File: config.mk
export PLATFORM = asap7
export DESIGN_NAME = add_sub_accum
export DESIGN_NICKNAME = d
export VERILOG_FILES = /design/src/rtl/add_sub_accum.sv
export SDC_FILE = /design/constraint.sdc
export NUM_CORES = 1
export LEC_CHECK = 0
export ABC_AREA = 1
export BUFFER_PORTS_ARGS = -buffer_cell BUFx2_ASAP7_75t_R
export CAP_MARGIN = 5
export CORE_MARGIN = 2
export CORE_UTILIZATION = 52
export CORNER = BC
export CTS_CLUSTER_DIAMETER = 30
export CTS_CLUSTER_SIZE = 28
export DETAILED_ROUTE_END_ITERATION = 8
export GPL_TIMING_DRIVEN = 0
export PLACE_DENSITY = 0.8
export SYNTH_ARGS = -nofsm -noshare
export SYNTH_HDL_FRONTEND = slang
export SYNTH_SLANG_ARGS = --single-unit
File: constraint.sdc
# times in ps, capacitances in fF
create_clock -name clk -period 285 [get_ports clk]
set_input_delay 28.5 -clock clk [delete_from_list [all_inputs] [get_ports clk]]
set_output_delay 28.5 -clock clk [all_outputs]
set_load 5 [all_outputs]
File: src/rtl/add_sub_accum.sv
// Frame accumulator: adds/subtracts a stream of operands through a ripple
// adder/subtractor and hands the framed result out over valid/ready.
module add_sub_accum #(
    parameter int unsigned WIDTH = 4,
    parameter int unsigned CNT_W = 4,
    parameter bit          SAT   = 1'b0
) (
    input  logic             clk,
    input  logic             rst,
    input  logic             in_valid,
    output logic             in_ready,
    input  logic [WIDTH-1:0] in_data,
    input  logic             in_sub,
    input  logic             in_clr,
    input  logic             in_last,
    output logic             out_valid,
    input  logic             out_ready,
    output logic [WIDTH-1:0] out_acc,
    output logic             out_cout,
    output logic             out_ovf,
    output logic [CNT_W-1:0] out_count
);

    typedef enum logic {ACCUM, HOLD} state_t;

    state_t           state_q;
    logic [WIDTH-1:0] acc_q, acc_d;
    logic             cout_q, cout_d;
    logic             ovf_q, ovf_d;
    logic [CNT_W-1:0] count_q, count_d;

    logic [WIDTH-1:0] base, b_eff, sum, sat_val;
    logic [WIDTH:0]   carry;
    logic             v;

    // Ripple chain: B is inverted for subtraction and the mode bit is the carry-in.
    always_comb begin
        base     = in_clr ? '0 : acc_q;
        b_eff    = in_data ^ {WIDTH{in_sub}};
        carry    = '0;
        sum      = '0;
        carry[0] = in_sub;
        for (int unsigned i = 0; i < WIDTH; i++) begin
            sum[i]     = base[i] ^ b_eff[i] ^ carry[i];
            carry[i+1] = (base[i] & b_eff[i]) | (carry[i] & (base[i] ^ b_eff[i]));
        end
        v       = (base[WIDTH-1] == b_eff[WIDTH-1]) && (sum[WIDTH-1] != base[WIDTH-1]);
        sat_val = {base[WIDTH-1], {(WIDTH-1){~base[WIDTH-1]}}};
        acc_d   = (SAT && v) ? sat_val : sum;
        cout_d  = carry[WIDTH];
        ovf_d   = (in_clr ? 1'b0 : ovf_q) | v;
        if (in_clr)
            count_d = CNT_W'(1);
        else if (&count_q)
            count_d = count_q;
        else
            count_d = count_q + CNT_W'(1);
    end

    always_ff @(posedge clk or posedge rst) begin
        if (rst) begin
            state_q <= ACCUM;
            acc_q   <= '0;
            cout_q  <= 1'b0;
            ovf_q   <= 1'b0;
            count_q <= '0;
        end else begin
            case (state_q)
                ACCUM: begin
                    if (in_valid) begin
                        acc_q   <= acc_d;
                        cout_q  <= cout_d;
                        ovf_q   <= ovf_d;
                        count_q <= count_d;
                        if (in_last)
                            state_q <= HOLD;
                    end
                end
                HOLD: begin
                    // Clearing here makes the next frame start from zero regardless of in_clr.
                    if (out_ready) begin
                        acc_q   <= '0;
                        cout_q  <= 1'b0;
                        ovf_q   <= 1'b0;
                        count_q <= '0;
                        state_q <= ACCUM;
                    end
                end
                default: state_q <= ACCUM;
            endcase
        end
    end

    assign in_ready  = (state_q == ACCUM);
    assign out_valid = (state_q == HOLD);
    assign out_acc   = acc_q;
    assign out_cout  = cout_q;
    assign out_ovf   = ovf_q;
    assign out_count = count_q;

endmodule

==> results of run 1 <==
-- Yosys cell counts, drive strengths merged --
library cell,count
NOR3,2
DFFASRHQN,11
AOI21,2
OA21,2
OAI21,4
AO22,4
INV,19
OAI22,2
XNOR2,2
AO21,3
XOR2,1
TIEHI,1
NOR2,5
AOI22,1
FA,3
NAND2,15
NAND3,2
AND2,1
-- worst reg2reg max path: stages, from the launching register on --
cell and delay (ps):
DFFASRHQNx1 46, INVx1 12, NAND2x1 14, NOR2x1 14, AO21x1 21, FAx1 23, FAx1 18, INVx1 18
FAx1 27, AO22x1 19
-- flip-flops by register name, indices dropped and copies added (netlist names) --
register	cells
out_acc	4
out_valid	1
out_ovf	1
out_count	4
out_cout	1
-- cell usage in the layout, fill, tap and decap left out --
cell type	instances
AND2x2	1
AO21x1	2
AO21x2	1
AO22x1	4
AOI21x1	2
AOI22x1	1
BUFx2	26
DFFASRHQNx1	11
FAx1	3
INVx1	17
INVx2	1
INVx5	1
NAND2x1	10
NAND2x2	5
NAND3x1	2
NOR2x1	5
NOR3x1	2
OA21x2	2
OAI21x1	4
OAI22x1	2
TIEHIx1	11
XNOR2x2	2
XOR2x2	1
-- layer usage --
layer,global-route usage,part of all wire,up-vias
M2,0.0669,0.34,444
M3,0.0845,0.50,43
M1,-,-,303
M6,0,0,0
M7,0,0,-
M4,0.0198,0.085,16
M5,0.0261,0.067,0
-- power by group --
group | switching (mW) | internal, mW | total (mW) | leakage [nW]
logic | 0.0746 | 0.0434 | 0.118 | 5.28
registers | 0.0137 | 0.0655 | 0.0792 | 1.21
clock network | 0.0206 | 0.0186 | 0.0392 | 0.174
-- area by class of cell --
cell class              instances  area (sq um)  share of cell area
clock buffers                   4         0.292              0.0203
multi-input cells              49          6.01               0.417
repair buffers                 22          1.60               0.111
well taps                      32         0.933              0.0648
inverters                      19         0.904              0.0628
tie cells                      11         0.481              0.0334
flip-flops and latches         11          4.17               0.290
-- worst paths after layout --
| kind | to | startpoint |
|---|---|---|
| setup / recovery | out_acc[3] | out_acc[0] |
| hold / removal | out_valid | in_last |
| setup reg to reg | out_acc[3] | out_acc[0] |
| hold reg to reg | out_acc[0] | out_acc[0] |
| max in group asynchronous | out_acc[0] | rst |
| min in group asynchronous | out_count[0] | rst |
-- through the flow --
step / cells / power [mW] / setup slack [ps] / util / instance area, sq um
after floorplan: 90 / 0.171 / 55.8 / - / 11.6
after global placement: 144 / 0.198 / 50.2 / 0.719 / 14.1
after detailed placement: 144 / 0.199 / 48.5 / 0.719 / 14.1
after CTS: 148 / 0.238 / 60.4 / 0.734 / 14.4
after global routing: 148 / 0.246 / 51.2 / 0.734 / 14.4
final: 148 / 0.236 / 61.5 / 0.734 / 14.4
-- logic make-up after synthesis --
group                      Yosys count
DFF                                 11
other                                1
AOI/OAI and AO/OA                   18
xor gates and xnor gates             3
adders and majority gates            3
buffers and inverters               19
and+or+nand+nor                     25
==> summary.md, run 1 <==
| Metric | Value |
|---|---|
| Hold Worst Slack | `8.81 ps` |
| Final period utilization | `0.784` |
| RSZ-0062 raised after global routing | `false` |
| Syn_area_per_cell | `0.139 sq um` |
| Status | `finished clean` |
| First-pass GRT wire length | `375 um` |
| Worst setup EP type | `register` |
| # Max-Cap Violations | `0` |
| Via count | `806` |
| WL/cell | `1.51 um` |
| Iteration-0 DRC Markers | `17` |
| Post-CTS resize count | `0` |
| Delay-heaviest family, CP | `adder cells` |
| YS warnings | `1` |
| Final hold violations | `0` |
| Simple-gate share of the synthesized area | `0.249` |
| TritonCTS clock tree | `built` |
| N_diodes | `0` |
| Buffers on Ports | `22` |
| Max IR drop VDD | `4.56 mV` |
| Worst path bufs/invs | `2` |
| TNS Setup | `0 ps` |
| Final Setup Violations | `0` |
| Pwr dens | `16400 nW/um^2` |
| Sink Count | `11` |
| Largest net degree at the start of global routing | `12` |
| M2 Wirelength | `76 um` |
| Worst path slowest cell | `DFFASRHQNx1` |
| Compound-Gate Fraction of Synth Area | `0.193` |
| Post-CTS setup buffers | `0` |
| Insertion delay to the later sink of the worst-skew pair | `30 ps` |
| CTS Hold Buffers Added | `0` |
| Crit-path max FO | `3` |
| Share of layout cells above drive strength 1 | `0.345` |
| Slew Limit Fails | `0` |
| Seq/Total Area, Yosys | `0.375` |
| Slew margin rel. | `0.793` |
| GP Congestion | `0.495` |
| Post-synthesis sequential element count | `11` |
| Worst Hold Path Cells | `2` |
| CP peak stage delay | `46 ps` |
| Top cells by area, synth | `DFFASRHQNx1 (37%), NAND2x1 (7.9%), INVx1 (6.7%), NAND2x2 (6.6%), FAx1 (5.5%)` |
| Reg2reg path depth | `9` |
| Reg2Reg Setup Slack | `62 ps` |
| Remaining DRCs | `0` |
| Worst-Margin Slew | `66.4 ps` |
| Detailed Place HPWL | `188 um` |
| DIE HEIGHT | `8.63 um` |
| Synth area leader | `DFFASRHQNx1` |
| Core area | `19.6 sq um` |
| Area share of fa/ha/maj cells after synthesis | `0.0550` |
| Drt first pass iters | `2` |
| Antenna Violating Nets Remaining | `0` |
| M4 Routed Length | `19 um` |
| Tot GR Track Use | `0.0404` |
| Clock transition at the registers of the reported paths | `15 ps` |
| Drt via density | `5.45` |
| M3 WL | `112 um` |
| Synth Cell Area | `11.1 sq um` |
| Io pins | `23` |
| F_max | `4480 MHz` |
| Crit-path cells | `INVx1 -> NAND2x1 -> NOR2x1 -> AO21x1 -> FAx1 -> FAx1 -> INVx1 -> FAx1 -> AO22x1` |
| Cells after synthesis | `80` |
| Layout overhead on the synthesized area | `29.4%` |
| Critical path arrival | `241 ps` |
| Crit. path cell count | `9` |
| Largest family of logic cells by synthesized area | `simple AND/OR/NAND/NOR gates` |
| TritonCTS buffer count | `3` |
| Clock Path Buffers | `2` |
| Total Wirelength | `224 um` |
| CTS root buf | `BUFx2` |
| Most common cell on crit path | `FAx1` |
| Fillcell total | `106` |
| Total Nets Final | `131` |
| Post-synth top area share | `0.375` |
| Die width | `8.63 um` |
| Number of global-route vias before repair | `781` |
| XOR/XNOR share of the synthesized area | `0.0433` |
| Static Leakage | `6.66 nW` |
| Fin Clk Skew | `1.84 ps` |
| Critical path class | `reg -> reg` |
| Minimum clock period after layout | `223 ps` |
| Worst Hold Class | `in -> reg` |
| Htree depth | `1` |
| Initial Util | `0.568` |
| Die Footprint | `74.4 sq um` |
| Row Count | `16` |
| Yosys cell types | `22` |
| Critical Path RT | `302 ps` |
| Total grt overflow | `0` |
| Crit start category | `register` |
No activity file was read; power rests on OpenSTA's default activity.
==> run 2, diff against run 1 <==
--- a/config.mk
+++ b/config.mk
@@ -9,13 +9,13 @@
 export BUFFER_PORTS_ARGS = -buffer_cell BUFx2_ASAP7_75t_R
 export CAP_MARGIN = 5
 export CORE_MARGIN = 2
-export CORE_UTILIZATION = 52
+export CORE_UTILIZATION = 47
 export CORNER = BC
 export CTS_CLUSTER_DIAMETER = 30
 export CTS_CLUSTER_SIZE = 28
 export DETAILED_ROUTE_END_ITERATION = 8
 export GPL_TIMING_DRIVEN = 0
-export PLACE_DENSITY = 0.8
+export PLACE_DENSITY = 0.77
 export SYNTH_ARGS = -nofsm -noshare
 export SYNTH_HDL_FRONTEND = slang
 export SYNTH_SLANG_ARGS = --single-unit
==> constraint.sdc (replaced) <==
# times in ps, capacitances in fF
create_clock -name clk -period 180 [get_ports clk]
set_input_delay 18 -clock clk [delete_from_list [all_inputs] [get_ports clk]]
set_output_delay 18 -clock clk [all_outputs]
set_load 5 [all_outputs]
==> summary.md, run 2 (synthesis results as in run 1) <==
| Metric | Value |
|---|---|
| Worst r2r dst | `out_acc[3]` |
| RSZ-0062 raised after global routing | `true` |
| GP Congestion | `0.495 (about the same)` |
| Share of layout cells above drive strength 1 | `0.378 (+0.0333)` |
| # Max-Cap Violations | `0 (unchanged)` |
| Insertion delay to the later sink of the worst-skew pair | `29 ps (about the same)` |
| M3 WL | `111 um (-0.89%)` |
| Crit start category | `register` |
| F_max | `4590 MHz (+2.7%)` |
| Row Count | `17 (+1)` |
| Reg2reg path depth | `9 (unchanged)` |
| Core area | `22.1 sq um (+13%)` |
| PnR worst setup slack | `-37.7 ps (-99.2 ps)` |
| Commonest non-fill, non-tap cell in the layout | `BUFx2` |
| TritonCTS clock tree | `built` |
| Minimum clock period after layout | `218 ps (-5.80 ps)` |
| Non-Filler Instances | `153 (+3.4%)` |
| Critical Path RT | `197 ps (-106 ps)` |
| Pwr dens | `25600 nW/um^2 (+56%)` |
| Remaining DRCs | `0 (unchanged)` |
| TritonCTS buffer count | `3 (unchanged)` |
| DIE HEIGHT | `8.87 um (+2.8%)` |
| Initial Util | `0.504 (-0.0634)` |
| N_diodes | `0 (unchanged)` |
| M2 Wirelength | `70 um (-7.9%)` |
| TNS Setup | `-88.4 ps (-88.4 ps)` |
| Crit-path max FO | `3 (unchanged)` |
| Drt first pass iters | `3 (+1)` |
| Post-layout util | `0.670 (-0.0648)` |
| Final period utilization | `1.21 (+0.425)` |
| Max IR drop VDD | `5.63 mV (+24%)` |
| Worst Hold Class | `in -> async` |
| Worst setup EP type | `register` |
| Iteration-0 DRC Markers | `12 (-5)` |
| Crit-path cells | `INVx2 -> NAND2x2 -> NOR2x1 -> AO21x1 -> FAx1 -> FAx1 -> INVx1 -> FAx1 -> AO22x1` |
| Status | `finished with violations` |
| CP peak stage delay | `47 ps (about the same)` |
| Largest net degree at the start of global routing | `12 (unchanged)` |
| WL/cell | `1.42 um (-6.3%)` |
| Static Leakage | `6.96 nW (+4.5%)` |
| Power Total | `379 uW (+60%)` |
| Fin Clk Skew | `1.59 ps (-0.250 ps)` |
| Sink Count | `11 (unchanged)` |
| CTS root buf | `BUFx2` |
| Worst path bufs/invs | `2 (unchanged)` |
| Delay-heaviest family, CP | `adder cells` |
| Dpl cells | `146 (+1.4%)` |
| Slew margin rel. | `0.782 (-0.0104)` |
| Worst path slowest cell | `DFFASRHQNx1` |
| Final Setup Violations | `4 (+4)` |
| Die Footprint | `78.6 sq um (+5.6%)` |
| Critical R2R Launch | `out_acc[0]` |
| Tot GR Track Use | `0.0368 (-0.00358)` |
| Slew Limit Fails | `0 (unchanged)` |
| Clock Path Buffers | `2 (unchanged)` |
| Buffers on Ports | `22 (unchanged)` |
| Worst-Margin Slew | `69.7 ps (+3.31 ps)` |
| Reg2Reg Setup Slack | `-38 ps (-99 ps)` |
| Antenna Violating Nets Remaining | `0 (unchanged)` |
| Number of global-route vias before repair | `821 (+5.1%)` |
| Critical path arrival | `234 ps (-6 ps)` |
| Clock transition at the registers of the reported paths | `16 ps (about the same)` |
| M4 Routed Length | `21 um (+11%)` |
| Critical path class | `reg -> reg` |
| Layout overhead on the synthesized area | `32.8%` |
| Commonest non-fill, non-tap cells in the layout | `BUFx2 (27), INVx1 (16), DFFASRHQNx1 (11), TIEHIx1 (11), NAND2x1 (9)` |
| Total Wirelength | `217 um (-3.1%)` |
| Die width | `8.87 um (+2.8%)` |
| First-pass GRT wire length | `369 um (-1.6%)` |
| Drt via density | `5.14 (-5.5%)` |
| Io pins | `23 (unchanged)` |
| Total grt overflow | `0 (unchanged)` |
| Via count | `787 (-2.4%)` |
| Violated checks | `setup timing` |
| Final hold violations | `0 (unchanged)` |
| Total Nets Final | `134 (+2.3%)` |
| Most common cell on crit path | `FAx1` |
| Detailed Place HPWL | `186 um (-0.69%)` |
| Htree depth | `1 (unchanged)` |
[run 2: changes by cell type in the layout (fill, tap and decap cells not counted), sizes merged]
cell | previous run | this run
BUF | 26 | 29
[run 2: worst max path at each step]
stage | from | to | slack (ps) | cells past startpoint
finish | out_acc[0] | out_acc[3] | -38 | 9
global route | out_acc[0] | out_acc[3] | -46 | 9
CTS | out_acc[0] | out_acc[3] | -37 | 9
detailed placement | in_clr | out_acc[3] | -47 | 10
global placement | in_clr | out_acc[3] | -44 | 10
floorplan | out_acc[0] | out_acc[3] | -41 | 9
[run 2: metal layers]
layer / share of wire / track usage / up-vias
M1: - / - / 309
M2: 0.32 / 0.0614 / 434
M3: 0.51 / 0.0763 / 28
M4: 0.097 / 0.0219 / 16
M5: 0.060 / 0.0206 / 0
M6: 0 / 0 / 0
M7: 0 / 0 / -
[run 2: stage by stage]
step / setup slack (ps) / area (sq um) / hold WS (ps)
2_1_floorplan: -41.1 / 11.6 / 17.6
3_3_place_gp: -44.2 / 14.2 / 31.5
3_5_place_dp: -47.2 / 14.2 / 32.0
4_1_cts: -37.3 / 14.7 / 1.53
5_1_grt: -45.9 / 14.8 / 2.17
6_report: -37.7 / 14.8 / 1.57
[run 2: repair_timing]
| action | CTS | global route |
|---|---|---|
| setup buffers | 2 | 0 |
| hold buffers | 1 | 0 |
| hold endpoints to repair | 1 | 0 |
| resized for setup | 0 | 1 |
| pin swaps | 1 | 1 |
| endpoints found under the setup margin | 4 | 4 |
[run 2: power by group]
group	switching [mW]	leakage (nW)	internal [mW]
clock	0.0313	0.174	0.0295
combinational	0.120	5.58	0.0722
sequential	0.0218	1.21	0.104
[run 2: cell type report]
type                            count  area [sq um]
Fill cell                         133          7.29
Multi-Input combinational cell     49          6.07
Sequential cell                    11          4.17
Timing Repair Buffer               25          1.85
Tap cell                           34         0.991
Inverter                           19         0.919
Tie cell                           11         0.481
Clock buffer                        4         0.292
==> run 3, diff against run 2 <==
--- a/config.mk
+++ b/config.mk
@@ -15,6 +15,7 @@
 export CTS_CLUSTER_SIZE = 28
 export DETAILED_ROUTE_END_ITERATION = 8
 export GPL_TIMING_DRIVEN = 0
+export HOLD_SLACK_MARGIN = 8.0
 export PLACE_DENSITY = 0.77
 export SYNTH_ARGS = -nofsm -noshare
 export SYNTH_HDL_FRONTEND = slang
==> summary.md, run 3 (synthesis results as in run 1) <==
| Metric | Value |
|---|---|
| Status | `finished with violations` |
| Violated checks | `setup timing` |
| Row Count | `17 (unchanged)` |
| Core area | `22.1 sq um (unchanged)` |
| Final period utilization | `1.21 (about the same)` |
| GR Util M4 | `0.0213 (-0.000521)` |
| Worst-Margin Slew | `69.7 ps (+0.0359 ps)` |
| Pre-CTS WS | `-47.2 ps (unchanged)` |
| Initial Util | `0.504 (unchanged)` |
| Total grt overflow | `0 (unchanged)` |
| Clock transition at the registers of the reported paths | `16 ps (about the same)` |
| Largest net degree at the start of global routing | `12 (unchanged)` |
| GP Congestion | `0.495 (unchanged)` |
| Static Leakage | `7.09 nW (+1.9%)` |
| Fin Clk Skew | `1.59 ps (+0.000990 ps)` |
| Die width | `8.87 um (unchanged)` |
| Worst Hold Class | `in -> async` |
| Worst setup EP type | `register` |
| Total Nets Final | `137 (+2.2%)` |
| Pwr dens | `25400 nW/um^2 (-0.96%)` |
| Total Wirelength | `218 um (+0.46%)` |
| CTS root buf | `BUFx2` |
| Final hold violations | `0 (unchanged)` |
| Commonest non-fill, non-tap cell in the layout | `BUFx2` |
| Htree depth | `1 (unchanged)` |
| Final Setup Violations | `4 (unchanged)` |
| Die Footprint | `78.6 sq um (unchanged)` |
| Fillcell total | `136 (+2.3%)` |
| Io pins | `23 (unchanged)` |
| N_diodes | `0 (unchanged)` |
| First-pass GRT wire length | `372 um (+0.81%)` |
| TritonCTS buffer count | `3 (unchanged)` |
| DIE HEIGHT | `8.87 um (unchanged)` |
| F_max | `4590 MHz (about the same)` |
| Critical Path RT | `197 ps (about the same)` |
| WL/cell | `1.40 um (-1.5%)` |
| Sink Count | `11 (unchanged)` |
| Critical path arrival | `234 ps (about the same)` |
| PnR worst setup slack | `-37.7 ps (-0.0593 ps)` |
| Minimum clock period after layout | `218 ps (+0.0593 ps)` |
| Commonest non-fill, non-tap cells in the layout | `BUFx2 (30), INVx1 (16), DFFASRHQNx1 (11), TIEHIx1 (11), NAND2x1 (9)` |
| Detailed Place HPWL | `186 um (unchanged)` |
| Critical path class | `reg -> reg` |
| Critical R2R Launch | `out_acc[0]` |
| Max IR drop VDD | `5.66 mV (+0.40%)` |
| Remaining DRCs | `0 (unchanged)` |
| Drt via density | `5.12 (-0.55%)` |
| Number of global-route vias before repair | `829 (+0.97%)` |
| Buffers on Ports | `22 (unchanged)` |
| Iteration-0 DRC Markers | `16 (+4)` |
| Tot GR Track Use | `0.0370 (+0.000270)` |
| Share of layout cells above drive strength 1 | `0.393 (+0.0153)` |
| Drt first pass iters | `3 (unchanged)` |
| Layout overhead on the synthesized area | `34.7%` |
| Crit start category | `register` |
| Antenna Violating Nets Remaining | `0 (unchanged)` |
| Grt M3 use | `0.0755 (-0.000787)` |
| Post-layout util | `0.679 (+0.00991)` |
| # Max-Cap Violations | `0 (unchanged)` |
| Slew Limit Fails | `0 (unchanged)` |
| RSZ-0062 raised after global routing | `true` |
| Slew margin rel. | `0.782 (about the same)` |
| Clock Path Buffers | `2 (unchanged)` |
| Critical path origin | `out_acc[0]` |
| Via count | `798 (+1.4%)` |
| Insertion delay to the later sink of the worst-skew pair | `29 ps (about the same)` |
| TritonCTS clock tree | `built` |
| Gr busiest metal | `M3` |
| Crit-path max FO | `3 (unchanged)` |
| M2 GRT Util | `0.0623 (+0.000916)` |
-- run 3: cell types whose count changed in the layout (fill, tap and decap cells not counted), sizes merged --
cell	before	now
BUF	29	32
-- run 3: area by class of cell --
class / instances / area, sq um / share of cell area
Inverter: 19 / 0.919 / 0.0613
Timing Repair Buffer: 28 / 2.07 / 0.138
Tie cell: 11 / 0.481 / 0.0321
Sequential cell: 11 / 4.17 / 0.278
Clock buffer: 4 / 0.292 / 0.0195
Multi-Input combinational cell: 49 / 6.07 / 0.405
Tap cell: 34 / 0.991 / 0.0661
-- run 3: worst max-delay path: stages (launching register included) --
cell and delay (ps):
DFFASRHQNx1 47, INVx2 10, NAND2x2 11, NOR2x1 11, AO21x1 20, FAx1 23
FAx1 18, INVx1 18, FAx1 28, AO22x1 19
-- run 3: what timing repair did --
action,CTS,global route
endpoints found under the hold margin,13,0
gates resized for setup,0,1
hold buffers,4,0
setup buffers,2,0
pin swaps,1,1
endpoints found under the setup margin,4,4
cloned,0,0
-- run 3: layer usage --
layer	share of wire	wire, um
M7	0	0
M6	0	0
M5	0.073	16
M4	0.096	21
M3	0.50	108
M2	0.33	71
-- run 3: power breakdown --
group / switching [mW] / internal (mW) / leakage (nW)
Combinational: 0.121 / 0.0737 / 5.71
Clock: 0.0313 / 0.0295 / 0.174
Sequential: 0.0218 / 0.104 / 1.21
Total: 0.174 / 0.207 / 7.09
-- run 3: stage by stage --
| stage | hold slack [ps] | cells | total power [mW] | TNS (ps) | instance area [sq um] |
|---|---|---|---|---|---|
| finish | 13.5 | 156 | 0.381 | -88.7 | 15.0 |
| global route | 14.4 | 156 | 0.396 | -122 | 15.0 |
| CTS | 13.4 | 156 | 0.382 | -90.3 | 14.9 |
| detailed placement | 32.0 | 146 | 0.316 | -128 | 14.2 |
| global placement | 31.5 | 146 | 0.314 | -119 | 14.2 |
| floorplan | 17.6 | 90 | 0.271 | -106 | 11.6 |
-- run 3: final timing paths --
| path | to | slack (ps) | cells after the start |
|---|---|---|---|
| max in group asynchronous | out_acc[0] | 153 | 3 |
| min in group clk | out_acc[0] | 15 | 4 |
| setup reg to reg | out_acc[3] | -38 | 9 |
| hold / removal | out_ovf | 13 | 3 |
| setup / recovery | out_acc[3] | -38 | 9 |
| hold reg to reg | out_acc[1] | 42 | 1 |
